<file path="src/rtl/seq_add_slices_pkg.sv">
// Shared definitions for the sequential slice adder: slice width, FSM
// state encoding and the index-counter width helper.
package seq_add_slices_pkg;

    localparam int SLICE_W = 6;

    typedef enum logic {
        IDLE = 1'b0,
        RUN  = 1'b1
    } state_t;

    // Width of the slice index counter: clog2(words), never below 1 bit.
    function automatic int idx_width(input int words);
        return (words <= 1) ? 1 : $clog2(words);
    endfunction

endpackage

</file>
<file path="src/rtl/seq_add_slices_if.sv">
// Request/result bundle for seq_add_slices.
// With SEQ_ADD_SLICES_SUB_EN defined, a Sub request bit is added.
interface seq_add_slices_if
    import seq_add_slices_pkg::*;
#(
    parameter int WORDS = 2
);
    localparam int W = SLICE_W * WORDS;

    logic         start;
`ifdef SEQ_ADD_SLICES_SUB_EN
    logic         Sub;
`endif
    logic [W-1:0] Ain;
    logic [W-1:0] Bin;
    logic         Ci;
    logic         busy;
    logic         done;
    logic [W-1:0] Sout;
    logic         Co;
    logic         Ovf;

    // Requester side: issues operands, observes status and result.
    modport master (
        output start,
`ifdef SEQ_ADD_SLICES_SUB_EN
        output Sub,
`endif
        output Ain, Bin, Ci,
        input  busy, done, Sout, Co, Ovf
    );

    // Adder side.
    modport slave (
        input  start,
`ifdef SEQ_ADD_SLICES_SUB_EN
        input  Sub,
`endif
        input  Ain, Bin, Ci,
        output busy, done, Sout, Co, Ovf
    );

endinterface

</file>
<file path="src/rtl/seq_add_slices_add6_slice.sv">
// Combinational 6-bit ripple-carry adder built from per-bit full adders.
// C4 is the carry into the top bit, used upstream for overflow detection.
module add6_slice
    import seq_add_slices_pkg::*;
(
    input  logic [SLICE_W-1:0] A,
    input  logic [SLICE_W-1:0] B,
    input  logic               Cin,
    output logic [SLICE_W-1:0] S,
    output logic               Cout,
    output logic               C4
);

    logic [SLICE_W:0] carry;

    assign carry[0] = Cin;

    // One full adder per bit, rippling the carry upward.
    generate
        for (genvar gi = 0; gi < SLICE_W; gi++) begin : g_fa
            assign S[gi]         = A[gi] ^ B[gi] ^ carry[gi];
            assign carry[gi + 1] = (A[gi] & B[gi]) | (carry[gi] & (A[gi] ^ B[gi]));
        end
    endgenerate

    assign C4   = carry[SLICE_W-1];
    assign Cout = carry[SLICE_W];

endmodule

</file>
<file path="src/rtl/seq_add_slices.sv">
// Multi-cycle wide adder: adds two (6*WORDS)-bit operands one 6-bit slice
// per clock, LSB slice first, through a single add6_slice, with the carry
// between slices held in a register.
// Optional build macro: SEQ_ADD_SLICES_SUB_EN adds a Sub request bit that
// turns the operation into Ain - Bin (Bin inverted, carry-in forced to 1).
module seq_add_slices
    import seq_add_slices_pkg::*;
#(
    parameter int WORDS = 2
)(
    input  logic                clk,
    input  logic                rst,
    seq_add_slices_if.slave     bus
);

    localparam int                W        = SLICE_W * WORDS;
    localparam int                IDX_W    = idx_width(WORDS);
    localparam logic [IDX_W-1:0]  LAST_IDX = IDX_W'(WORDS - 1);

    state_t             state_reg, state_next;
    logic [W-1:0]       a_reg, b_reg;
    logic [W-1:0]       psum_reg, psum_next;
    logic [W-1:0]       sout_reg;
    logic [IDX_W-1:0]   idx_reg;
    logic               carry_reg;
    logic               co_reg, ovf_reg, done_reg;

    logic               accept, last_slice;
    logic [W-1:0]       b_latch;
    logic               c0_latch;

    logic [SLICE_W-1:0] cur_a, cur_b, slice_sum;
    logic               slice_cout, slice_c4;

    // Operand B and carry-in as they are captured on an accepted start.
`ifdef SEQ_ADD_SLICES_SUB_EN
    assign b_latch  = bus.Sub ? ~bus.Bin : bus.Bin;
    assign c0_latch = bus.Sub | bus.Ci;
`else
    assign b_latch  = bus.Bin;
    assign c0_latch = bus.Ci;
`endif

    // Select the operand slice addressed by the index counter.
    always_comb begin
        cur_a = '0;
        cur_b = '0;
        for (int i = 0; i < WORDS; i++) begin
            if (idx_reg == IDX_W'(i)) begin
                cur_a = a_reg[i*SLICE_W +: SLICE_W];
                cur_b = b_reg[i*SLICE_W +: SLICE_W];
            end
        end
    end

    add6_slice u_slice (
        .A    (cur_a),
        .B    (cur_b),
        .Cin  (carry_reg),
        .S    (slice_sum),
        .Cout (slice_cout),
        .C4   (slice_c4)
    );

    // Partial sum with the current slice result merged into its position.
    generate
        for (genvar gi = 0; gi < WORDS; gi++) begin : g_psum
            assign psum_next[gi*SLICE_W +: SLICE_W] =
                (idx_reg == IDX_W'(gi)) ? slice_sum : psum_reg[gi*SLICE_W +: SLICE_W];
        end
    endgenerate

    // FSM state register.
    always_ff @(posedge clk) begin
        if (rst) begin
            state_reg <= IDLE;
        end else begin
            state_reg <= state_next;
        end
    end

    // FSM next state: accept start only when idle, finish on the last slice.
    always_comb begin
        state_next = state_reg;
        accept     = 1'b0;
        last_slice = 1'b0;
        case (state_reg)
            IDLE: begin
                if (bus.start) begin
                    accept     = 1'b1;
                    state_next = RUN;
                end
            end
            RUN: begin
                if (idx_reg == LAST_IDX) begin
                    last_slice = 1'b1;
                    state_next = IDLE;
                end
            end
            default: state_next = IDLE;
        endcase
    end

    // Datapath: capture operands, step one slice per clock, publish result.
    always_ff @(posedge clk) begin
        if (rst) begin
            a_reg     <= '0;
            b_reg     <= '0;
            psum_reg  <= '0;
            sout_reg  <= '0;
            idx_reg   <= '0;
            carry_reg <= 1'b0;
            co_reg    <= 1'b0;
            ovf_reg   <= 1'b0;
            done_reg  <= 1'b0;
        end else begin
            done_reg <= last_slice;
            if (accept) begin
                a_reg     <= bus.Ain;
                b_reg     <= b_latch;
                carry_reg <= c0_latch;
                psum_reg  <= '0;
                idx_reg   <= '0;
            end else if (state_reg == RUN) begin
                psum_reg  <= psum_next;
                carry_reg <= slice_cout;
                idx_reg   <= idx_reg + 1'b1;
                if (last_slice) begin
                    sout_reg <= psum_next;
                    co_reg   <= slice_cout;
                    ovf_reg  <= slice_c4 ^ slice_cout;
                    idx_reg  <= '0;
                end
            end
        end
    end

    assign bus.busy = (state_reg == RUN);
    assign bus.done = done_reg;
    assign bus.Sout = sout_reg;
    assign bus.Co   = co_reg;
    assign bus.Ovf  = ovf_reg;

endmodule

</file>
<file path="src/flat_wrapper.sv">
// flat-port wrapper written by rule: the top's interface ports become plain ports
module seq_add_slices_flat import seq_add_slices_pkg::*;
#(
    parameter int WORDS = 2
)
  (clk, rst, bus_start, bus_Ain, bus_Bin, bus_Ci, bus_busy, bus_done, bus_Sout, bus_Co, bus_Ovf);
  seq_add_slices_if #(.WORDS(WORDS)) bus_i ();
  input  logic clk;
  input  logic rst;
  input wire logic [$bits(bus_i.start)-1:0] bus_start;
  input wire logic [$bits(bus_i.Ain)-1:0] bus_Ain;
  input wire logic [$bits(bus_i.Bin)-1:0] bus_Bin;
  input wire logic [$bits(bus_i.Ci)-1:0] bus_Ci;
  output wire logic [$bits(bus_i.busy)-1:0] bus_busy;
  output wire logic [$bits(bus_i.done)-1:0] bus_done;
  output wire logic [$bits(bus_i.Sout)-1:0] bus_Sout;
  output wire logic [$bits(bus_i.Co)-1:0] bus_Co;
  output wire logic [$bits(bus_i.Ovf)-1:0] bus_Ovf;
  assign bus_i.start = bus_start;
  assign bus_i.Ain = bus_Ain;
  assign bus_i.Bin = bus_Bin;
  assign bus_i.Ci = bus_Ci;
  assign bus_busy = bus_i.busy;
  assign bus_done = bus_i.done;
  assign bus_Sout = bus_i.Sout;
  assign bus_Co = bus_i.Co;
  assign bus_Ovf = bus_i.Ovf;
  seq_add_slices #(.WORDS(WORDS)) u_core (.clk(clk), .rst(rst), .bus(bus_i));
endmodule
</file>
<file path="config.mk">
export PLATFORM = ihp-sg13g2
export DESIGN_NAME = seq_add_slices_flat
export DESIGN_NICKNAME = d
export VERILOG_FILES = /design/src/rtl/seq_add_slices_pkg.sv /design/src/rtl/seq_add_slices_if.sv /design/src/rtl/seq_add_slices_add6_slice.sv /design/src/rtl/seq_add_slices.sv /design/src/flat_wrapper.sv
export SDC_FILE = /design/constraint.sdc
export NUM_CORES = 1
export LEC_CHECK = 0
export BUFFER_PORTS_ARGS = -buffer_cell sg13g2_buf_1
export CAP_MARGIN = 15
export CORE_ASPECT_RATIO = 1.1
export CORE_MARGIN = 17
export CORE_UTILIZATION = 35
export CTS_BUF_LIST = sg13g2_buf_16
export DETAILED_ROUTE_END_ITERATION = 8
export PLACE_DENSITY = 0.65
export RECOVER_POWER = 100
export SLEW_MARGIN = 10
export SYNTH_ARGS = -nofsm -noshare
export SYNTH_HDL_FRONTEND = slang
export SYNTH_HIERARCHICAL = 1
export SYNTH_SLANG_ARGS = --single-unit
</file>
<file path="constraint.sdc">
create_clock -name clk -period 2.05 [get_ports clk]
set_clock_uncertainty 0.1 [all_clocks]
set_input_delay 0.3075 -clock clk [delete_from_list [all_inputs] [get_ports clk]]
set_output_delay 0.3075 -clock clk [all_outputs]
set_load 0.02 [all_outputs]
</file>
==> qor.csv <==
stage,metric,value,unit
detailed_routing,vias_per_cell,5.21,
global_routing,first_global_vias,2083,
critical_path,path_delay_family,compound AO/OA/AOI/OAI gates,
floorplan,die_w,145,um
floorplan,nWellTaps,0,
critical_path,cpPeakStageDelay,250,ps
clocking,clk_latency,160,ps
sta,tightest_slew,304,ps
sta,maxSlewViolCount,0,
yosys,ys_types,27,
critical_path,worstSetupPathType,flop to flop,
floorplan,core-area,13000,um2
detailed_routing,drt-total-wl,8040,um
sta,timing.hold.ws,190,ps
critical_path,crit_path_max_fanout,6,
pwr,power_density,433,nW/um2
clocking,hold_buffers,0,
pwr,irDropWorstVdd,4370,uV
yosys,synth_top_area_share,49.4,%
critical_path,cp-end-kind,flop,
critical_path,reg2reg_from,u_core/idx_reg$_SDFFE_PP0P_,
placement,place_hpwl,6530,um
global_routing,antenna_found_initial,0,
floorplan,start_util,36.6,%
detailed_routing,vias,2005,
detailed_routing,drc,0,
global_routing,overflow,0,
critical_path,arrival,1710,ps
hold_path,min_from,u_core/bus.Sout[6]$_SDFFE_PP0P_,
critical_path,r2r_setup_slack,280,ps
critical_path,required,1990,ps
critical_path,setup.worst_path.start_class,flop,
sta,fmax,563,MHz
clocking,post-cts-setup-buffers,0,
yosys,avgSynthCellArea,16.9,um2
global_routing,grt_usage,5.07,%
clocking,cts_root_buf,buf_16,
sta,finalSetupTns,0,ps
finish,syn2layout_area_growth,19.4,%
critical_path,slowest_stage,dfrbpq_1,
pwr,finalPower,2.46,mW
detailed_routing,wl_metal4,275,um
critical_path,path_cells,"buf_1, mux2_1, o21ai_1, a21o_1, a21oi_1, a21oi_1, inv_1, xnor2_1, nor2b_1, a21oi_1, a21oi_1",
floorplan,ios,44,
pwr,leakagePower,481,nW
sta,timing.final.crit_period,1770,ps
detailed_routing,dr.pass1.iters,4,
floorplan,dieArea,22700,um2
sta,drv_fanout,0,
sta,worst_slew_margin_rel,87.9,%
floorplan,rows,31,
detailed_routing,metal3_length,3370,um
clocking,cts_made_buffers,9,
hold_path,hold_depth,2,
sta,hold_viol,0,
critical_path,rr_worst_depth,11,
yosys,synth_area,4760,um2
finish,diodes,0,
yosys,syn_inst,282,
yosys,yosysSeqAreaShare,49.4,%
yosys,yosysWarnings,5,
clocking,cts_tree,done,
clocking,cts_resized,0,
clocking,cts_sinks,48,
hold_path,worstHoldEndpoint,u_core/bus.Sout[6]$_SDFFE_PP0P_,
detailed_routing,wl_metal2,4390,um
floorplan,die_h,156,um
detailed_routing,ant_nets,0,
yosys,synth_area_leaders,"dfrbpq_1, nand2_1, a21oi_2",
finish,drive_gt1_share,8.31,%
flow_run,maxCapViolCount,0,
run_status,status,"complete, no violations",
sta,setup_viol,0,
clocking,cts.clk_slew.worst_paths,20,ps
global_routing,grt_max_degree,9,
placement,io_buffer_count,43,
detailed_routing,wl_per_cell,20.9,um
sta,timing.final.crit_share,86.6,%
yosys,yosys.area.top_type,dfrbpq_1,
critical_path,worstReg2RegEnd,u_core/psum_reg[5]$_SDFFE_PP0P_,
sta,rsz0062_at_grt,no,
clocking,clk_path_buf_depth,2,
finish,postLayoutCoreUtil,43.7,%
critical_path,crit_buf_inv,2,
critical_path,crit_top_cell,a21oi_1,
hold_path,hold_class,flop to flop,
global_routing,grt_first_pass_wirelength,12700,um
placement,place_congestion,0.478,
clocking,htreeDepth,3,
yosys,ys_seq_elements,48,
detailed_routing,drt_iter0_drc,55,
finish,layout.nets,415,
[layout make-up]
class | instances | area [um2]
tie cells | 48 | 348
flip-flops and latches | 48 | 2350
clock buffers | 9 | 408
multi-input cells | 206 | 2030
fillers | 810 | 7310
repair buffers | 69 | 517
inverters | 5 | 29.0
[logic make-up (layout without fill, tap and decap cells)]
family / count (synthesis) / count (layout) / share of synthesized area, %
XOR/XNOR: 13 / 13 / 3.96
flip-flops: 48 / 48 / 49.4
buffers and inverters: 27 / 83 / 6.02
AND/OR/NAND/NOR: 109 / 109 / 19.1
other: 1 / 48 / 0.152
multiplexers: 13 / 13 / 4.96
AO/OA/AOI/OAI: 71 / 71 / 16.4
[through the flow]
step | instances | worst slack, ps | instance area [um2]
after floorplan | 329 | 366 | 5100
after global placement | 376 | 397 | 5360
after detailed placement | 376 | 345 | 5360
after CTS | 385 | 340 | 5770
after global routing | 385 | 108 | 5680
final | 385 | 275 | 5680
[synthesized netlist by cell type]
cell type,count
o21ai_1,10
a22oi_1,1
mux2_1,13
nor2_1,8
xnor2_1,12
a21oi_2,22
buf_1,4
nand2_1,60
and3_1,1
inv_2,2
nand2b_1,3
a221oi_1,1
a21oi_1,35
xor2_1,1
inv_1,3
buf_4,1
nand2_2,20
a21o_1,1
nand3_1,1
and2_1,2
buf_8,4
tiehi,1
a21o_2,1
dfrbpq_1,48
nor2b_2,1
nor2b_1,13
buf_2,13
[worst min-delay path, stage by stage (launching register included)]
cell      delay [ps]
dfrbpq_1         170
nand2_1           30
a21oi_1           50
[routing by layer]
layer / vias up / global-route usage, % / share of wire, %
Metal3: 35 / 7.42 / 42
Metal4: 3 / 0.291 / 3.4
Metal2: 845 / 13.5 / 55
Metal5: - / 0 / 0.21
Metal1: 1122 / - / -
[worst max path at each step]
stage                     cells after the start                               to                   startpoint  slack (ps)
after detailed placement                     11  u_core/psum_reg[5]$_SDFFE_PP0P_  u_core/idx_reg$_SDFFE_PP0P_         340
after CTS                                    11  u_core/psum_reg[5]$_SDFFE_PP0P_  u_core/idx_reg$_SDFFE_PP0P_         340
after floorplan                              12  u_core/psum_reg[5]$_SDFFE_PP0P_  u_core/idx_reg$_SDFFE_PP0P_         370
after global routing                         11  u_core/psum_reg[5]$_SDFFE_PP0P_  u_core/idx_reg$_SDFFE_PP0P_         110
after global placement                       11  u_core/psum_reg[5]$_SDFFE_PP0P_  u_core/idx_reg$_SDFFE_PP0P_         400
final                                        11  u_core/psum_reg[5]$_SDFFE_PP0P_  u_core/idx_reg$_SDFFE_PP0P_         280
[report_power, final]
group / switching, mW / internal, mW / total, mW
logic: 0.117 / 0.0862 / 0.204
registers: 0.0179 / 1.33 / 1.34
clock network: 0.275 / 0.637 / 0.913
total: 0.410 / 2.05 / 2.46
[cell usage in the layout (no fill, tap or decap)]
cell,netlist,layout
and3_1,1,1
o21ai_1,10,10
buf_1,4,68
inv_2,2,1
a221oi_1,1,1
buf_16,0,9
a21o_2,1,1
nor2_1,8,8
a21oi_2,22,20
dfrbpq_1,48,48
xnor2_1,12,12
tiehi,1,48
a21o_1,1,1
nand2b_1,3,3
nor2b_1,13,14
nand2_1,60,80
and2_1,2,2
a21oi_1,35,37
mux2_1,13,13
a22oi_1,1,1
nand3_1,1,1
buf_8,4,1
xor2_1,1,1
inv_1,3,4
(Power assumes the default switching activity.)
